$ cat src/rtl/cache_miss_ctrl_if.sv
// cache_miss_ctrl_if: bundles the CPU request handshake, the cache-array lookup/write
// signals and the RAM transfer handshake of cache_miss_ctrl.
//
// Modports:
//   master - the controller's view: it samples the CPU request and the indexed-set
//            state, and drives the cache write enables and the RAM strobes.
//   slave  - the environment's view (CPU, cache arrays, RAM), directions mirrored.
//
// Signals:
//   cpu_req, cpu_wren, cpu_addr   CPU request, write flag and address
//   cpu_ready, cpu_done           controller idle / one-cycle completion pulse
//   look_addr                     registered request address to the cache arrays
//   hit, valido, dirty, way_tag   lookup results for the indexed set
//   wren_cache, fill_sel          one-hot way write enable, write data source select
//   ram_wren, ram_rden, ram_addr  RAM strobes and address
//   ram_ack                       RAM transfer complete
interface cache_miss_ctrl_if #(
  parameter int unsigned ADDR_W = 7,
  parameter int unsigned WAYS   = 4
);
  localparam int unsigned TAG_W = ADDR_W - 2;

  logic                    cpu_req;
  logic                    cpu_wren;
  logic [ADDR_W-1:0]       cpu_addr;
  logic                    cpu_ready;
  logic                    cpu_done;
  logic [ADDR_W-1:0]       look_addr;
  logic [WAYS-1:0]         hit;
  logic [WAYS-1:0]         valido;
  logic [WAYS-1:0]         dirty;
  logic [WAYS*TAG_W-1:0]   way_tag;
  logic [WAYS-1:0]         wren_cache;
  logic                    fill_sel;
  logic                    ram_wren;
  logic                    ram_rden;
  logic [ADDR_W-1:0]       ram_addr;
  logic                    ram_ack;

  modport master (
    input  cpu_req, cpu_wren, cpu_addr, hit, valido, dirty, way_tag, ram_ack,
    output cpu_ready, cpu_done, look_addr, wren_cache, fill_sel, ram_wren, ram_rden,
           ram_addr
  );

  modport slave (
    output cpu_req, cpu_wren, cpu_addr, hit, valido, dirty, way_tag, ram_ack,
    input  cpu_ready, cpu_done, look_addr, wren_cache, fill_sel, ram_wren, ram_rden,
           ram_addr
  );
endinterface

$ cat src/rtl/cache_miss_ctrl.sv
// cache_miss_ctrl: sequencing controller for a 4-way set-associative cache with a 7-bit
// address (tag = addr[6:2], index = addr[1:0], 4 sets).
//
// Takes one CPU request at a time, runs the tag lookup, picks a victim way from per-set
// age-based LRU state, performs dirty-victim writeback and line refill over a RAM
// strobe/ack handshake, and issues the one-hot cache way write enables.
//
// Build option:
//   WRITE_BACK_EN defined   - write-back, write-allocate (dirty victims go through WB)
//   WRITE_BACK_EN undefined - write-through, write-allocate (every write goes through
//                             WTHRU; the dirty input is ignored)
//
// Ports:
//   clock   rising-edge clock
//   resetn  asynchronous active-low reset
//   bus     cache_miss_ctrl_if.master (CPU, cache-array and RAM signals)
module cache_miss_ctrl #(
  parameter int unsigned ADDR_W = 7,
  parameter int unsigned WAYS   = 4
) (
  input logic               clock,
  input logic               resetn,
  cache_miss_ctrl_if.master bus
);

  localparam int unsigned IDX_W = 2;
  localparam int unsigned SETS  = 4;
  localparam int unsigned TAG_W = ADDR_W - IDX_W;
  localparam int unsigned AGE_W = 2;

`ifdef WRITE_BACK_EN
  localparam bit WriteBack = 1'b1;
`else
  localparam bit WriteBack = 1'b0;
`endif

  typedef enum logic [2:0] {
    StIdle,
    StLookup,
    StWb,
    StRefill,
    StWthru,
    StResp
  } state_e;

  state_e              state_q, state_d;
  logic [ADDR_W-1:0]   look_addr_q, look_addr_d;
  logic                wr_q, wr_d;
  logic [WAYS-1:0]     tgt_q, tgt_d;        // way written/touched by this transaction
  logic [TAG_W-1:0]    vtag_q, vtag_d;      // victim tag captured for the writeback address
  logic [AGE_W-1:0]    age_q [SETS][WAYS];
  logic [AGE_W-1:0]    age_d [SETS][WAYS];

  logic [IDX_W-1:0]    idx;
  logic [WAYS-1:0]     hit_oh;
  logic [WAYS-1:0]     inv_oh;
  logic [WAYS-1:0]     lru_oh;
  logic [WAYS-1:0]     victim_oh;
  logic [TAG_W-1:0]    victim_tag;
  logic                victim_dirty;
  logic [AGE_W-1:0]    tgt_age;

  assign idx           = look_addr_q[IDX_W-1:0];
  assign bus.look_addr = look_addr_q;

  // Lookup decode: lowest hit bit wins; victim is the lowest invalid way, else the
  // oldest (age WAYS-1) way of the set.
  always_comb begin
    hit_oh = '0;
    inv_oh = '0;
    for (int i = WAYS - 1; i >= 0; i--) begin
      if (bus.hit[i]) begin
        hit_oh    = '0;
        hit_oh[i] = 1'b1;
      end
      if (!bus.valido[i]) begin
        inv_oh    = '0;
        inv_oh[i] = 1'b1;
      end
    end
    lru_oh = '0;
    for (int i = 0; i < WAYS; i++) begin
      lru_oh[i] = (age_q[idx][i] == AGE_W'(WAYS - 1));
    end
    victim_oh  = (|inv_oh) ? inv_oh : lru_oh;
    victim_tag = '0;
    for (int i = 0; i < WAYS; i++) begin
      if (victim_oh[i]) begin
        victim_tag = bus.way_tag[i*TAG_W +: TAG_W];
      end
    end
    victim_dirty = WriteBack && (|(victim_oh & bus.valido & bus.dirty));
  end

  // Main FSM next-state and outputs.
  always_comb begin
    state_d        = state_q;
    look_addr_d    = look_addr_q;
    wr_d           = wr_q;
    tgt_d          = tgt_q;
    vtag_d         = vtag_q;
    bus.cpu_ready  = 1'b0;
    bus.cpu_done   = 1'b0;
    bus.wren_cache = '0;
    bus.fill_sel   = 1'b0;
    bus.ram_wren   = 1'b0;
    bus.ram_rden   = 1'b0;
    bus.ram_addr   = '0;

    unique case (state_q)
      StIdle: begin
        bus.cpu_ready = 1'b1;
        if (bus.cpu_req) begin
          look_addr_d = bus.cpu_addr;
          wr_d        = bus.cpu_wren;
          state_d     = StLookup;
        end
      end

      StLookup: begin
        if (|bus.hit) begin
          tgt_d   = hit_oh;
          state_d = (!WriteBack && wr_q) ? StWthru : StResp;
        end else begin
          tgt_d   = victim_oh;
          vtag_d  = victim_tag;
          state_d = victim_dirty ? StWb : StRefill;
        end
      end

      StWb: begin
        bus.ram_wren = 1'b1;
        bus.ram_addr = {vtag_q, idx};
        if (bus.ram_ack) begin
          state_d = StRefill;
        end
      end

      StRefill: begin
        bus.ram_rden = 1'b1;
        bus.ram_addr = look_addr_q;
        if (bus.ram_ack) begin
          // Line data is on the RAM bus this cycle; write it into the victim way.
          bus.wren_cache = tgt_q;
          bus.fill_sel   = 1'b1;
          state_d        = (!WriteBack && wr_q) ? StWthru : StResp;
        end
      end

      StWthru: begin
        bus.ram_wren = 1'b1;
        bus.ram_addr = look_addr_q;
        if (bus.ram_ack) begin
          state_d = StResp;
        end
      end

      StResp: begin
        bus.cpu_done = 1'b1;
        if (wr_q) begin
          bus.wren_cache = tgt_q;
        end
        state_d = StIdle;
      end

      default: state_d = StIdle;
    endcase
  end

  // LRU ages: touching a way zeroes its age and ages every younger way by one, so the
  // set stays a permutation of 0..WAYS-1.
  always_comb begin
    age_d   = age_q;
    tgt_age = '0;
    for (int w = 0; w < WAYS; w++) begin
      if (tgt_q[w]) begin
        tgt_age = age_q[idx][w];
      end
    end
    if (state_q == StResp) begin
      for (int w = 0; w < WAYS; w++) begin
        if (tgt_q[w]) begin
          age_d[idx][w] = '0;
        end else if (age_q[idx][w] < tgt_age) begin
          age_d[idx][w] = age_q[idx][w] + 1'b1;
        end
      end
    end
  end

  always_ff @(posedge clock or negedge resetn) begin
    if (!resetn) begin
      state_q     <= StIdle;
      look_addr_q <= '0;
      wr_q        <= 1'b0;
      tgt_q       <= '0;
      vtag_q      <= '0;
      for (int s = 0; s < SETS; s++) begin
        for (int w = 0; w < WAYS; w++) begin
          age_q[s][w] <= AGE_W'(w);
        end
      end
    end else begin
      state_q     <= state_d;
      look_addr_q <= look_addr_d;
      wr_q        <= wr_d;
      tgt_q       <= tgt_d;
      vtag_q      <= vtag_d;
      age_q       <= age_d;
    end
  end

endmodule
$ cat src/flat_wrapper.sv
// flat-port wrapper written by rule: the top's interface ports become plain ports
module cache_miss_ctrl_flat 
#(
  parameter int unsigned ADDR_W = 7,
  parameter int unsigned WAYS   = 4
)
  (clock, resetn, bus_cpu_req, bus_cpu_wren, bus_cpu_addr, bus_hit, bus_valido, bus_dirty, bus_way_tag, bus_ram_ack, bus_cpu_ready, bus_cpu_done, bus_look_addr, bus_wren_cache, bus_fill_sel, bus_ram_wren, bus_ram_rden, bus_ram_addr);
  cache_miss_ctrl_if #(.ADDR_W(ADDR_W), .WAYS(WAYS)) bus_i ();
  input logic clock;
  input logic resetn;
  input wire logic [$bits(bus_i.cpu_req)-1:0] bus_cpu_req;
  input wire logic [$bits(bus_i.cpu_wren)-1:0] bus_cpu_wren;
  input wire logic [$bits(bus_i.cpu_addr)-1:0] bus_cpu_addr;
  input wire logic [$bits(bus_i.hit)-1:0] bus_hit;
  input wire logic [$bits(bus_i.valido)-1:0] bus_valido;
  input wire logic [$bits(bus_i.dirty)-1:0] bus_dirty;
  input wire logic [$bits(bus_i.way_tag)-1:0] bus_way_tag;
  input wire logic [$bits(bus_i.ram_ack)-1:0] bus_ram_ack;
  output wire logic [$bits(bus_i.cpu_ready)-1:0] bus_cpu_ready;
  output wire logic [$bits(bus_i.cpu_done)-1:0] bus_cpu_done;
  output wire logic [$bits(bus_i.look_addr)-1:0] bus_look_addr;
  output wire logic [$bits(bus_i.wren_cache)-1:0] bus_wren_cache;
  output wire logic [$bits(bus_i.fill_sel)-1:0] bus_fill_sel;
  output wire logic [$bits(bus_i.ram_wren)-1:0] bus_ram_wren;
  output wire logic [$bits(bus_i.ram_rden)-1:0] bus_ram_rden;
  output wire logic [$bits(bus_i.ram_addr)-1:0] bus_ram_addr;
  assign bus_i.cpu_req = bus_cpu_req;
  assign bus_i.cpu_wren = bus_cpu_wren;
  assign bus_i.cpu_addr = bus_cpu_addr;
  assign bus_i.hit = bus_hit;
  assign bus_i.valido = bus_valido;
  assign bus_i.dirty = bus_dirty;
  assign bus_i.way_tag = bus_way_tag;
  assign bus_i.ram_ack = bus_ram_ack;
  assign bus_cpu_ready = bus_i.cpu_ready;
  assign bus_cpu_done = bus_i.cpu_done;
  assign bus_look_addr = bus_i.look_addr;
  assign bus_wren_cache = bus_i.wren_cache;
  assign bus_fill_sel = bus_i.fill_sel;
  assign bus_ram_wren = bus_i.ram_wren;
  assign bus_ram_rden = bus_i.ram_rden;
  assign bus_ram_addr = bus_i.ram_addr;
  cache_miss_ctrl #(.ADDR_W(ADDR_W), .WAYS(WAYS)) u_core (.clock(clock), .resetn(resetn), .bus(bus_i));
endmodule
$ cat config.mk
export PLATFORM = ihp-sg13g2
export DESIGN_NAME = cache_miss_ctrl_flat
export DESIGN_NICKNAME = d
export VERILOG_FILES = /design/src/rtl/cache_miss_ctrl_if.sv /design/src/rtl/cache_miss_ctrl.sv /design/src/flat_wrapper.sv
export SDC_FILE = /design/constraint.sdc
export NUM_CORES = 1
export LEC_CHECK = 0
export BUFFER_PORTS_ARGS = -buffer_cell sg13g2_buf_2
export CELL_PAD_IN_SITES_DETAIL_PLACEMENT = 0
export CELL_PAD_IN_SITES_GLOBAL_PLACEMENT = 1
export CORE_UTILIZATION = 40
export DETAILED_ROUTE_END_ITERATION = 6
export GPL_TIMING_DRIVEN = 0
export PLACE_DENSITY_LB_ADDON = 0.25
export SLEW_MARGIN = 0
export SYNTH_ARGS = -nofsm -noshare
export SYNTH_HDL_FRONTEND = slang
export SYNTH_SLANG_ARGS = --single-unit
export TNS_END_PERCENT = 1
$ cat constraint.sdc
create_clock -name clock -period 1.6 [get_ports clock]
set_input_delay 0.48 -clock clock [delete_from_list [all_inputs] [get_ports clock]]
set_output_delay 0.48 -clock clock [all_outputs]
set_load 0.01 [all_outputs]
$ cat ihp-sg13g2_excerpts/config.mk
# Some lines of ihp-sg13g2/config.mk
# The design's config.mk overrides what is set with ?=.
export DONT_USE_CELLS += \
sg13g2_lgcp_1 \
sg13g2_sighold \
sg13g2_slgcp_1 \
sg13g2_dfrbp_2
export IO_PLACER_V ?= Metal2
export IO_PLACER_H ?= Metal3
export MIN_ROUTING_LAYER    ?= Metal2
export MAX_ROUTING_LAYER    ?= Metal5
$ cat ihp-sg13g2_excerpts/tech.lef
# Some lines of ihp-sg13g2/lef/sg13g2_tech.lef
LAYER Metal2
  TYPE ROUTING ;
  DIRECTION VERTICAL ;
  PITCH 0.48 ;
  WIDTH 0.20 ;
END Metal2
LAYER Metal3
  TYPE ROUTING ;
  DIRECTION HORIZONTAL ;
  PITCH 0.42 ;
  WIDTH 0.20 ;
END Metal3
LAYER Metal4
  TYPE ROUTING ;
  DIRECTION VERTICAL ;
  PITCH 0.48 ;
  WIDTH 0.20 ;
END Metal4
LAYER Metal5
  TYPE ROUTING ;
  DIRECTION HORIZONTAL ;
  PITCH 0.42 ;
  WIDTH 0.20 ;
END Metal5
# Some lines of ihp-sg13g2/lef/sg13g2_stdcell.lef
SITE CoreSite
  CLASS CORE ;
  SIZE 0.48 BY 3.78 ;
END CoreSite
$ cat ihp-sg13g2_excerpts/setRC.tcl
# Some lines of ihp-sg13g2/setRC.tcl
# Resistance in kohm and capacitance in pF, per um of wire. Final timing uses extracted values instead.
set_layer_rc -layer Metal2 -resistance 2.53519E-03 -capacitance 1.69121E-04
set_layer_rc -layer Metal3 -resistance 1.54329E-03 -capacitance 1.82832E-04
set_layer_rc -layer Metal4 -resistance 6.31424E-04 -capacitance 1.66454E-04
set_layer_rc -layer Metal5 -resistance 6.84051E-04 -capacitance 8.57431E-05
set_wire_rc -signal -resistance 2.07259E-03 -capacitance 1.73072E-04
set_wire_rc -clock -resistance 2.48603E-03 -capacitance 1.44812E-04
$ cat ihp-sg13g2_excerpts/cells.lib
/* An excerpt, not the whole library; the values are those that the flow read. It holds, for a
   selection of cell families, the type with the most total area after synthesis (run 1). Some cells
   of the worst setup path after synthesis (run 1) are included. Delay tables are given for some
   arcs of that path. Where several tables fit an arc's edges, the slowest sets its delay; tables
   that set no delay on this path are left out. Everything else is left out. */
/* ihp-sg13g2/lib/sg13g2_stdcell_typ_1p20V_25C.lib */
library (sg13g2_stdcell_typ_1p20V_25C) {
  delay_model : table_lookup;
  capacitive_load_unit (1,pf);
  leakage_power_unit : "1pW";
  time_unit : "1ns";
  voltage_unit : "1V";
  nom_temperature : 25;
  nom_voltage : 1.2;
  operating_conditions (sg13g2_stdcell_typ_1p20V_25C) {
    process : 1;
    temperature : 25;
    voltage : 1.2;
  }
  lu_table_template (TIMING_DELAY_7x7ds1) {
    variable_1 : input_net_transition;
    variable_2 : total_output_net_capacitance;
  }
  cell (sg13g2_dfrbpq_1) {
    area : 48.9888;
    cell_leakage_power : 510.516;
    pin (Q) {
      direction : "output";
      function : "IQ";
      max_capacitance : 0.3;
    }
    pin (CLK) {
      direction : "input";
      capacitance : 0.00276968;
      rise_capacitance : 0.00296935;
      fall_capacitance : 0.00253673;
    }
    pin (D) {
      direction : "input";
      capacitance : 0.00141962;
      rise_capacitance : 0.00140953;
      fall_capacitance : 0.00142972;
    }
    pin (RESET_B) {
      direction : "input";
      capacitance : 0.00508666;
      rise_capacitance : 0.00509659;
      fall_capacitance : 0.00507838;
    }
    ff (IQ,IQN) {
      clear : "RESET_B'";
      clocked_on : "CLK";
      next_state : "D";
    }
  }
  cell (sg13g2_mux2_1) {
    area : 18.144;
    cell_leakage_power : 246.339;
    pin (X) {
      direction : "output";
      function : "(!S*A0)+(S*A1)";
      max_capacitance : 0.3;
    }
    pin (A0) {
      direction : "input";
      capacitance : 0.00278055;
      rise_capacitance : 0.00282301;
      fall_capacitance : 0.00273808;
    }
    pin (A1) {
      direction : "input";
      capacitance : 0.00288461;
      rise_capacitance : 0.0029269;
      fall_capacitance : 0.00284232;
    }
    pin (S) {
      direction : "input";
      capacitance : 0.00505031;
      rise_capacitance : 0.00509659;
      fall_capacitance : 0.00500403;
    }
  }
  cell (sg13g2_mux4_1) {
    area : 38.1024;
    pin (X) {
      direction : "output";
      function : "(A0*(!S0*!S1))+(A1*(S0*!S1))+(A2*(!S0*S1))+(A3*(S0*S1))";
      max_capacitance : 0.3;
      timing () {
        related_pin : "S0";
        timing_sense : negative_unate;
        timing_type : combinational;
        when : "(A2 * !A3 * S1)";
        cell_fall (TIMING_DELAY_7x7ds1) {
          index_1 ("0.0186, 0.0966, 0.174, 0.3294, 0.6408, 1.263, 2.5074");
          index_2 ("0.001, 0.0234, 0.039, 0.0648, 0.108, 0.18, 0.3");
          values ( \
            "0.194835, 0.275779, 0.316005, 0.376246, 0.473544, 0.633285, 0.898353", \
            "0.234428, 0.315231, 0.355565, 0.416041, 0.513167, 0.672991, 0.938279", \
            "0.259685, 0.3404, 0.380296, 0.440952, 0.538142, 0.697789, 0.963171", \
            "0.296848, 0.377372, 0.417106, 0.477745, 0.574825, 0.734406, 0.999884", \
            "0.352369, 0.433161, 0.472763, 0.533236, 0.630368, 0.789764, 1.05485", \
            "0.432988, 0.514317, 0.554269, 0.61458, 0.711835, 0.871289, 1.13639", \
            "0.545097, 0.628162, 0.66899, 0.729649, 0.827378, 0.987331, 1.25271" \
          );
        }
      }
    }
    pin (A0) {
      direction : "input";
      capacitance : 0.0027824;
      rise_capacitance : 0.00282588;
      fall_capacitance : 0.00273892;
    }
    pin (A1) {
      direction : "input";
      capacitance : 0.00275974;
      rise_capacitance : 0.00280055;
      fall_capacitance : 0.00271894;
    }
    pin (A2) {
      direction : "input";
      capacitance : 0.00278105;
      rise_capacitance : 0.0028228;
      fall_capacitance : 0.0027393;
    }
    pin (A3) {
      direction : "input";
      capacitance : 0.00284281;
      rise_capacitance : 0.00288339;
      fall_capacitance : 0.00280222;
    }
    pin (S0) {
      direction : "input";
      capacitance : 0.00824878;
      rise_capacitance : 0.00983066;
      fall_capacitance : 0.0066669;
    }
    pin (S1) {
      direction : "input";
      capacitance : 0.00501805;
      rise_capacitance : 0.0050733;
      fall_capacitance : 0.0049628;
    }
  }
  cell (sg13g2_nor2_2) {
    area : 10.8864;
    pin (Y) {
      direction : "output";
      function : "!(A+B)";
      max_capacitance : 0.3;
      timing () {
        related_pin : "A";
        timing_sense : negative_unate;
        timing_type : combinational;
        cell_fall (TIMING_DELAY_7x7ds1) {
          index_1 ("0.0186, 0.0966, 0.174, 0.3294, 0.6408, 1.263, 2.5074");
          index_2 ("0.001, 0.0234, 0.039, 0.0648, 0.108, 0.18, 0.3");
          values ( \
            "0.0236448, 0.0508169, 0.0683908, 0.097183, 0.145152, 0.224997, 0.357875", \
            "0.0488899, 0.091966, 0.11369, 0.145627, 0.195128, 0.275196, 0.407952", \
            "0.0630889, 0.119788, 0.147083, 0.184969, 0.24015, 0.323685, 0.457255", \
            "0.0821447, 0.160538, 0.196736, 0.246165, 0.313683, 0.409898, 0.552432", \
            "0.107761, 0.21851, 0.269656, 0.336558, 0.427792, 0.549322, 0.718819", \
            "0.140389, 0.295625, 0.369342, 0.466302, 0.592059, 0.759088, 0.979223", \
            "0.180284, 0.392225, 0.497334, 0.637543, 0.821696, 1.05597, 1.36156" \
          );
        }
      }
    }
    pin (A) {
      direction : "input";
      capacitance : 0.00580332;
      rise_capacitance : 0.0057576;
      fall_capacitance : 0.00584904;
    }
    pin (B) {
      direction : "input";
      capacitance : 0.00560432;
      rise_capacitance : 0.00575112;
      fall_capacitance : 0.00545751;
    }
  }
  cell (sg13g2_o21ai_1) {
    area : 9.072;
    cell_leakage_power : 126.64;
    pin (Y) {
      direction : "output";
      function : "!((A1+A2)*B1)";
      max_capacitance : 0.3;
    }
    pin (A1) {
      direction : "input";
      capacitance : 0.00337155;
      rise_capacitance : 0.00346418;
      fall_capacitance : 0.00327892;
    }
    pin (A2) {
      direction : "input";
      capacitance : 0.0033406;
      rise_capacitance : 0.00352754;
      fall_capacitance : 0.00315366;
    }
    pin (B1) {
      direction : "input";
      capacitance : 0.00320963;
      rise_capacitance : 0.00329962;
      fall_capacitance : 0.00311964;
    }
  }
}
Word level (Yosys, flattened, before mapping):

Cells that the tools add are included.
W data, S select, Z words.

* add/subtract/negate cells: 4
* multipliers: 0
* div/mod/pow operators: 0
* order comparisons: 6
* equal/unequal tests: 13
* shifts and indexed selects: 0
* muxes and demuxes: 61
* bitwise logic cells: 10
* reductions and logical operators: 9

Operator list (number)
* $mux W32: 11
* $and A32 B32 Y32: 4
* $bwmux W32: 4
* $not A32 Y32: 4
* $demux W8 S2: 4
* $mux W4: 13
* $mux W8: 3
* $mux W5: 4
* $bmux W8 S2: 1
* $mux W3: 5
* $pmux W3 S5: 1
* $pmux W7 S2: 1
* $mux W2: 5
* $add A2 B1 Y2 const B: 4
* $eq A2 B2 Y1 const B: 4
* $lt A2 B2 Y1: 4
* $ne A2 B2 Y1 const B: 4
* $pmux W4 S2: 1
* $reduce_or A4 Y1: 2
* $mux W1: 7
* $eq A3 B2 Y1 const B: 2
* $eq A3 B3 Y1 const B: 2
* $mux W6: 1
* $reduce_and A2 Y1: 2
* 9 further kinds: 10

* register bits: 52
* latch bits: 0
* bits in writable memories: 0
* ROM bits: 0
* input bits: 44
* output and inout port bits: 23
* memories: 0

Depth between registers and ports, before layout:

Gate-level depths: netlist (run 1).

* depth in word-level cells: 23
* mapped depth: 10

Worst setup path after synthesis (run 1):

OpenSTA, ideal clock, no wires.

* path type: register -> register
* start: register u_core.look_addr_q[0], in the netlist u_core.bus.look_addr[0]
* end: register u_core.age_q[14] in the netlist's numbering
* arrival time: 1541 ps
* path slack: -74 ps
* stages on the path, launching flop included: 11
* buffers on the path: 2
* clock period less this slack: 1674 ps
* path through: dfrbpq_1 > buf_16 > mux4_1 > nand2_2 > nand3_1 > o21ai_1 > buf_4 > nor2_2 > nor4_2 > o21ai_1 > o21ai_1

* cells in the longest elaborated chain, start to end: 23
* elaborated cells on any way between the ends: 47
* those cells by class: 4 x add/sub; 6 x order compare; 27 x mux; 9 x bitwise; 1 x reduce/logical

Ends and longest elaborated chain
* from (decl): line cache_miss_ctrl.sv:47 `logic [ADDR_W-1:0] look_addr_q, look_addr_d;`
* from (signal assigned): line cache_miss_ctrl.sv:205 `look_addr_q <= look_addr_d;`
* $not A2 Y3 (not written as such) *
* $bmux W8 S2: line cache_miss_ctrl.sv:177, cache_miss_ctrl.sv:184, cache_miss_ctrl.sv:185
* $mux W8 (not written as such) (2 in series): line cache_miss_ctrl.sv:177, cache_miss_ctrl.sv:184, cache_miss_ctrl.sv:185
* $mux W2 (4 in series): line cache_miss_ctrl.sv:176 `if (tgt_q[w]) begin`
* $lt A2 B2 Y1: line cache_miss_ctrl.sv:184 `end else if (age_q[idx][w] < tgt_age) begin`
* $mux W32: line cache_miss_ctrl.sv:184
* $mux W32: line cache_miss_ctrl.sv:182 `if (tgt_q[w]) begin`
* $mux W32: line cache_miss_ctrl.sv:180 `if (state_q == StResp) begin`
* [... 3 more ...]
* $mux W32: line cache_miss_ctrl.sv:180
* $bwmux W32: line cache_miss_ctrl.sv:185 `age_d[idx][w] = age_q[idx][w] + 1'b1;`
* $mux W32: line cache_miss_ctrl.sv:184
* $mux W32: line cache_miss_ctrl.sv:182
* $mux W32: line cache_miss_ctrl.sv:180
* $bwmux W32: line cache_miss_ctrl.sv:185
* $mux W32: line cache_miss_ctrl.sv:184
* $mux W32 *: line cache_miss_ctrl.sv:182
* to (signal, indexed assignment): line cache_miss_ctrl.sv:200 `age_q[s][w] <= AGE_W'(w);`
* to (signal assigned): line cache_miss_ctrl.sv:209 `age_q <= age_d;`
* to (decl): line cache_miss_ctrl.sv:51 `logic [AGE_W-1:0] age_q [SETS][WAYS];`

Mark *: on every way between the ends. The rest lies on a longest branch, timed or not. The select of a mux whose other input is x is not followed.
A chain may end at the register's enable or synchronous reset.

Final worst setup path (run 1):

* start: register u_core.look_addr_q[0], in the netlist u_core.bus.look_addr[0]
* end: register u_core.age_q[28] in the netlist's numbering

Same word-level chain as after synthesis.

The excerpt's cells in the synthesized netlist (run 1):

Instances and area
* dfrbpq_1: number 52, total area 2547.4 um2
* o21ai_1: number 58, total area 526.2 um2
* mux2_1: number 26, total area 471.7 um2
* mux4_1: number 6, total area 228.6 um2
* nor2_2: number 1, total area 10.9 um2
* other types (25): number 222, total area 1982.6 um2
* all cells: number 365, total area 5767.5 um2

Cell delays on the worst setup path before layout (run 1):

OpenSTA, ideal clock, no wires.

* path type: register -> register
* launch clock arrival: 0.0000 ns

Arc by arc
* dfrbpq_1: arc CLK->Q, edges rise->rise, slew at the input 0.0000 ns, fanout 4, load capacitance 0.0470 pF, arc delay 0.2780 ns
* buf_16: arc A->X, edges rise->rise, slew at the input 0.1976 ns, fanout 10, load capacitance 0.0604 pF, arc delay 0.1358 ns
* mux4_1: arc S0->X, edges rise->fall, slew at the input 0.0369 ns, fanout 5, load capacitance 0.0174 pF, arc delay 0.2633 ns
* nand2_2: arc B->Y, edges fall->rise, slew at the input 0.0824 ns, fanout 2, load capacitance 0.0056 pF, arc delay 0.0526 ns
* nand3_1: arc C->Y, edges rise->fall, slew at the input 0.0372 ns, fanout 2, load capacitance 0.0064 pF, arc delay 0.0964 ns
* o21ai_1: arc A1->Y, edges fall->rise, slew at the input 0.0810 ns, fanout 1, load capacitance 0.0039 pF, arc delay 0.1100 ns
* buf_4: arc A->X, edges rise->rise, slew at the input 0.0804 ns, fanout 10, load capacitance 0.0332 pF, arc delay 0.1305 ns
* nor2_2: arc A->Y, edges rise->fall, slew at the input 0.0516 ns, fanout 1, load capacitance 0.0057 pF, arc delay 0.0415 ns
* nor4_2: arc B->Y, edges fall->rise, slew at the input 0.0264 ns, fanout 8, load capacitance 0.0278 pF, arc delay 0.2701 ns
* o21ai_1: arc A1->Y, edges rise->fall, slew at the input 0.2905 ns, fanout 1, load capacitance 0.0031 pF, arc delay 0.1190 ns
* o21ai_1: arc B1->Y, edges fall->rise, slew at the input 0.0711 ns, fanout 1, load capacitance 0.0014 pF, arc delay 0.0439 ns

* arrival time: 1.5412 ns
* required time: 1.4671 ns
* path slack: -0.0740 ns

==> results of run 1 <==
-- power groups by stage --
| stage | Combinational (mW) | Clock (mW) | Sequential (mW) |
|---|---|---|---|
| 2_1_floorplan | 1.98 | 0 | 2.77 |
| 3_3_place_gp | 2.63 | 0 | 2.83 |
| 3_5_place_dp | 2.74 | 0 | 2.83 |
| 4_1_cts | 3.37 | 0.553 | 2.81 |
| 5_1_grt | 3.82 | 0.603 | 2.86 |
| 6_report | 3.49 | 0.539 | 2.81 |
-- per-layer routing --
| metal | vias up | global-route usage, % |
|---|---|---|
| Metal4 | 6 | 0.533 |
| Metal3 | 114 | 12.1 |
| Metal2 | 1456 | 19.1 |
| Metal5 | - | 0 |
| Metal1 | 1603 | - |
-- flip-flops by register name (all words and copies together), names as in the netlist --
| signal | count |
|---|---|
| u_core.wr_q | 1 |
| u_core.vtag_q | 5 |
| u_core.tgt_q | 4 |
| u_core.bus.look_addr | 7 |
| u_core.age_q | 32 |
| u_core.state_q | 3 |
-- Yosys cell counts (2+ instances only) --
| cell | n |
|---|---|
| a21oi_1 | 42 |
| nor4_1 | 3 |
| buf_1 | 13 |
| inv_1 | 18 |
| buf_2 | 3 |
| nor3_1 | 12 |
| and4_1 | 3 |
| a22oi_1 | 13 |
| dfrbpq_1 | 52 |
| nor2b_1 | 9 |
| mux2_1 | 26 |
| a21o_1 | 3 |
| and2_1 | 8 |
| or2_1 | 3 |
| and3_1 | 4 |
| nand3_1 | 18 |
| mux4_1 | 6 |
| nand4_1 | 2 |
| nand2b_1 | 9 |
| nand2_1 | 28 |
| o21ai_1 | 58 |
| nor2_1 | 24 |
-- through the flow --
step	setup slack (ns)	power (mW)
floorplan	-0.00175	4.75
global placement	-0.221	5.46
detailed placement	-0.763	5.57
CTS	-0.0864	6.73
global route	-0.248	7.28
finish	-0.105	6.84
-- worst max path at each step --
stage                                        from               end  slack (ns)  cells after the start
final                     u_core.bus.look_addr[0]  u_core.age_q[28]       -0.11                     11
after global routing      u_core.bus.look_addr[0]  u_core.age_q[14]       -0.25                     13
after CTS                 u_core.bus.look_addr[0]  u_core.age_q[14]       -0.09                     13
after detailed placement  u_core.bus.look_addr[0]  u_core.age_q[14]       -0.76                     12
after global placement    u_core.bus.look_addr[0]  u_core.age_q[31]       -0.22                     10
after floorplan           u_core.bus.look_addr[0]  u_core.age_q[14]      -0.002                     10
-- layout make-up --
type	count	area share [%]
multi-input cells	277	42.7
clock inverters	4	0.302
inverters	18	1.43
repair buffers	112	15.5
plain buffers	16	2.56
flip-flops and latches	52	35.4
clock buffers	12	2.11
-- what timing repair did --
item	4_1_cts	5_1_grt
cloned	0	0
setup buffers	26	2
gates resized for setup	57	7
pin swaps	23	12
endpoints found under the setup margin	54	50
-- cells by family after synthesis --
| family | synth area share [%] |
|---|---|
| and+or+nand+nor | 19.2 |
| buffers and inverters | 4.84 |
| muxes | 12.5 |
| DFF | 44.2 |
| AOI/OAI and AO/OA | 19.1 |
| xor gates and xnor gates | 0.252 |
-- cells in the final DEF (no fill, tap or decap), drive strengths merged, types with 12 or more instances in the layout --
master and count:
buf 140, o21ai 58, dfrbpq 52, a21oi 42, nand2 29, mux2 27, nor2 25, inv 22
nand3 18, a22oi 13, nor3 12
-- worst min-delay path: stages, from the launching register on --
cell      delay [ns]
dfrbpq_1        0.19
o21ai_1         0.04
o21ai_1         0.04
==> results.json, run 1 <==
{
  "nFillCells": 804,
  "min_period_ns": 1.71,
  "hp-start": "u_core.age_q[30]",
  "metal2_length_um": 6820,
  "grt.overflow.total": 0,
  "syn_area_per_cell_um2": 15.8,
  "hold_ws_ns": 0.297,
  "multi_input_area_um2": 3080,
  "tns_ns": -1.99,
  "clk_latency_ns": 0.25,
  "firstDrtPassIters": 4,
  "dr_wl_metal3_um": 5940,
  "power.internal_mw": 4.47,
  "synth_flop_cell": "dfrbpq_1",
  "max_freq_ghz": 0.586,
  "violations": "setup timing",
  "dpl.cell_count": 449,
  "syn_area_um2": 5770,
  "drive_gt1_share_pct": 27.5,
  "syn-num-nets": 409,
  "min_path_cells": 2,
  "fp.coreArea_um2": 14000,
  "fin_util_pct": 51.5,
  "p_seq_share_pct": 41.1,
  "maxUsedRoutingLayer": "Metal5",
  "grt_max_degree": 9,
  "slew_headroom_pct": 82.6,
  "timing.final.crit_share_pct": 107,
  "antenna_found_initial": 0,
  "tightestPinTransition_ns": 0.437,
  "nets": 530,
  "die_h_um": 155,
  "initial_core_util_pct": 41.2,
  "synth_top_area_share_pct": 44.2,
  "cp_top_family": "compound AO/OA/AOI/OAI gates",
  "ys_ff_latch": 52,
  "cts_max_level": 3,
  "reg2reg_depth": 11,
  "status": "complete, but fails checks",
  "cts.clk_slew.worst_paths_ns": 0.05,
  "place_area_um2": 6490,
  "portBuffers": 62,
  "yosysWarningCount": 1,
  "critPathCaptureType": "register",
  "drt_iter0_drc": 186,
  "tritoncts": "built",
  "cts_buffers": 9,
  "hpwlAfterDp_um": 10200,
  "placementRows": 31,
  "n_tap_cell": 0,
  "hold_class": "register to register",
  "path_class": "register to register",
  "skew_ns": 0.00942,
  "slew_violations": 0,
  "power_switching_mw": 2.36,
  "ys_seq_area_share_pct": 44.2,
  "cts_root_buf": "buf_4",
  "wirelength_um": 13400,
  "diodes": 0,
  "regArea_um2": 2550,
  "synth.area.top_cells": "dfrbpq_1 (44%), o21ai_1 (9.1%), mux2_1 (8.2%)",
  "die_w_um": 155,
  "synth_cells": 365,
  "finalSetupViolCount": 34,
  "rsz0062_at_grt": "yes",
  "critPathMaxFanout": 4,
  "p_per_area_nw_per_um2": 947,
  "synth_top_cell_by_area": "dfrbpq_1",
  "routedWlPerCell_um": 27.3,
  "path_cells": "buf_8 -> mux4_1 -> or2_1 -> nand4_1 -> a22oi_1 -> buf_2 -> buf_1 -> o21ai_1 -> a21o_2 -> a21oi_2 -> a21oi_1",
  "crit_path_top_delay_cell": "mux4_1",
  "cp-start-kind": "register",
  "gp_congestion": 0.552,
  "vias_per_cell": 6.47,
  "cap_violations": 0,
  "timing.rr.end": "u_core.age_q[28]",
  "clock_power_share_pct": 7.9,
  "clk_path_buf_depth": 2,
  "io_pins": 67,
  "r2r_slack_ns": -0.11,
  "vdd_drop_max_mv": 10.6,
  "arrival_ns": 1.82,
  "ant_nets": 0,
  "area_delta_synth_final_pct": 25.2,
  "num_vias": 3179,
  "hold_viol_final": 0,
  "final_cells": 491,
  "grt_usage_pct": 7.71,
  "leakage_nw": 468,
  "fin_area_um2": 7220,
  "clock_sinks": 52,
  "drv_fanout": 0,
  "grt_pass1_wl_um": 20800,
  "holdBufCountCts": 0,
  "p_sw_share_pct": 34.6,
  "dr_wl_metal4_um": 590,
  "crit_required_ns": 1.72,
  "slowest_delay_ns": 0.29,
  "min_to": "u_core.age_q[30]",
  "drc": 0,
  "crit_buf_inv": 3,
  "die_area_um2": 24100,
  "setup_ws_ns": -0.105,
  "r2r-start": "u_core.bus.look_addr[0]",
  "yosysUniqueCellTypes": 30,
  "grt_pass1_vias": 3234,
  "combPwrFrac_pct": 51.0
}
Note: power is estimated with default switching activity, not from simulation.
==> run 2, diff against run 1 <==
--- a/config.mk
+++ b/config.mk
@@ -11,7 +11,7 @@
 export CORE_UTILIZATION = 40
 export DETAILED_ROUTE_END_ITERATION = 6
 export GPL_TIMING_DRIVEN = 0
-export PLACE_DENSITY_LB_ADDON = 0.25
+export PLACE_DENSITY_LB_ADDON = 0.05
 export SLEW_MARGIN = 0
 export SYNTH_ARGS = -nofsm -noshare
 export SYNTH_HDL_FRONTEND = slang
==> run 2 against run 1 <==
Net effect: the flow still finishes with violations (setup timing); final area down 0.58%; clock-buffer cell count did not move; die area is the same; routed wire length increased by 4.8%; setup slack worse by 0.050 ns; register-to-register slack got worse by 0.05 ns; global-route usage up 0.32 points; power grew 1.0%; critical path type unchanged; critical endpoint is now u_core.age_q[14].
==> results.json, run 2 (synthesis results as in run 1) <==
{
  "tritoncts": "built",
  "clk_path_buf_depth": 2,
  "multi_input_area_um2": 3060,
  "fin_area_um2": 7180,
  "critPathCaptureType": "register",
  "cts_buffers": 9,
  "firstDrtPassIters": 4,
  "arrival_ns": 1.85,
  "mostFrequentLayoutCell": "buf_2",
  "fp.coreArea_um2": 14000,
  "cap_violations": 0,
  "final_cell_mix": "buf_2 (71), o21ai_1 (58), dfrbpq_1 (50)",
  "path_class": "register to register",
  "grt_pass1_wl_um": 21600,
  "max_freq_ghz": 0.570,
  "grt.overflow.total": 0,
  "drt_iter0_drc": 168,
  "die_h_um": 155,
  "finalSetupViolCount": 44,
  "violations": "setup timing",
  "fin_util_pct": 51.3,
  "die_w_um": 155,
  "routedWlPerCell_um": 29.2,
  "slew_headroom_pct": 84.8,
  "drc": 0,
  "holdBufCountCts": 0,
  "cp-start-kind": "register",
  "leakage_nw": 467,
  "timing.final.crit_share_pct": 110,
  "portBuffers": 62,
  "initial_core_util_pct": 41.2,
  "nets": 520,
  "cts_root_buf": "buf_4",
  "largest_reg_flops": 32,
  "grt_max_degree": 9,
  "io_pins": 67,
  "tns_ns": -3.36,
  "regArea_um2": 2550,
  "drv_fanout": 0,
  "grt_pass1_vias": 3183,
  "pre_cts_ws_ns": -0.839,
  "vdd_drop_max_mv": 18.7,
  "clk_latency_ns": 0.24,
  "antenna_found_initial": 0,
  "vias_per_cell": 6.33,
  "rsz0062_at_grt": "yes",
  "cts.clk_slew.worst_paths_ns": 0.05,
  "clock_sinks": 52,
  "p_per_area_nw_per_um2": 962,
  "skew_ns": 0.00590,
  "wirelength_um": 14000,
  "gp_congestion": 0.534,
  "slew_violations": 0,
  "setup_ws_ns": -0.155,
  "hold_viol_final": 0,
  "cts_max_level": 3,
  "hpwlAfterDp_um": 10800,
  "top_register": "u_core.age_q",
  "tightestPinTransition_ns": 0.382,
  "min_period_ns": 1.76,
  "nFillCells": 825,
  "grt_usage_pct": 8.03,
  "die_area_um2": 24100,
  "placementRows": 31,
  "diodes": 0,
  "crit_required_ns": 1.69,
  "ant_nets": 0,
  "status": "complete, but fails checks",
  "hold_class": "register to register",
  "area_delta_synth_final_pct": 24.4,
  "n_tap_cell": 0,
  "critPathMaxFanout": 8,
  "num_vias": 3044,
  "place_area_um2": 6490,
  "drive_gt1_share_pct": 27.0
}
==> run 2: cell types whose count changed in the layout (fill, tap and decap cells not counted), sizes merged <==
cell	delta
buf	-10
==> run 2: power breakdown <==
| part | total, mW | internal [mW] | switching [mW] |
|---|---|---|---|
| combinational | 3.57 | 1.75 | 1.82 |
| sequential | 2.80 | 2.54 | 0.264 |
| clock | 0.537 | 0.236 | 0.301 |
| total | 6.91 | 4.52 | 2.39 |
==> run 2: through the flow <==
step	power [mW]	instances	hold WS [ns]
5_1_grt	7.34	481	0.316
2_1_floorplan	4.75	365	0.261
3_3_place_gp	5.51	427	0.273
6_report	6.91	481	0.293
3_5_place_dp	5.65	449	0.278
4_1_cts	6.80	481	0.292
==> run 2: per-layer routing <==
metal | share of wire [%] | routed length (um) | global-route usage (%) | up-vias
Metal1 | - | - | - | 1584
Metal2 | 54 | 7610 | 20.4 | 1410
Metal3 | 43 | 6060 | 12.6 | 50
Metal4 | 2.6 | 363 | 0 | 0
Metal5 | 0 | 0 | 0 | -
==> run 2: final cells by class <==
cell class	instances	share of cell area, %
clock buffer	12	2.12
multi-input combinational	277	42.7
sequential	52	35.5
inverter	18	1.47
buffer	16	2.68
timing repair buffer	102	15.2
clock inverter	4	0.303
==> run 2: critical path: stages, from the launching register on <==
cell      delay [ns]
dfrbpq_2        0.24
buf_16          0.10
buf_16          0.07
mux4_1          0.27
nand2_2         0.06
nand3_1         0.09
o21ai_1         0.12
buf_4           0.12
buf_8           0.08
nor2_2          0.04
nor4_2          0.18
buf_8           0.13
o21ai_1         0.07
o21ai_1         0.05
==> run 2: worst paths after layout <==
path | startpoint | to | slack, ns | cells after the start
max in group asynchronous | resetn | u_core.age_q[3] | 0.56 | 3
worst min register to register | u_core.age_q[4] | u_core.age_q[4] | 0.29 | 2
worst max-delay path | u_core.bus.look_addr[0] | u_core.age_q[14] | -0.16 | 13
worst max register to register | u_core.bus.look_addr[0] | u_core.age_q[14] | -0.16 | 13
worst min-delay path | u_core.age_q[4] | u_core.age_q[4] | 0.29 | 2
min in group asynchronous | resetn | u_core.age_q[16] | 0.61 | 2
==> run 2: timing repair <==
action / CTS / global route
pin swaps: 15 / 12
gates resized for setup: 47 / 17
setup endpoints to repair: 53 / 52
setup buffers: 17 / 1
gates cloned: 0 / 0
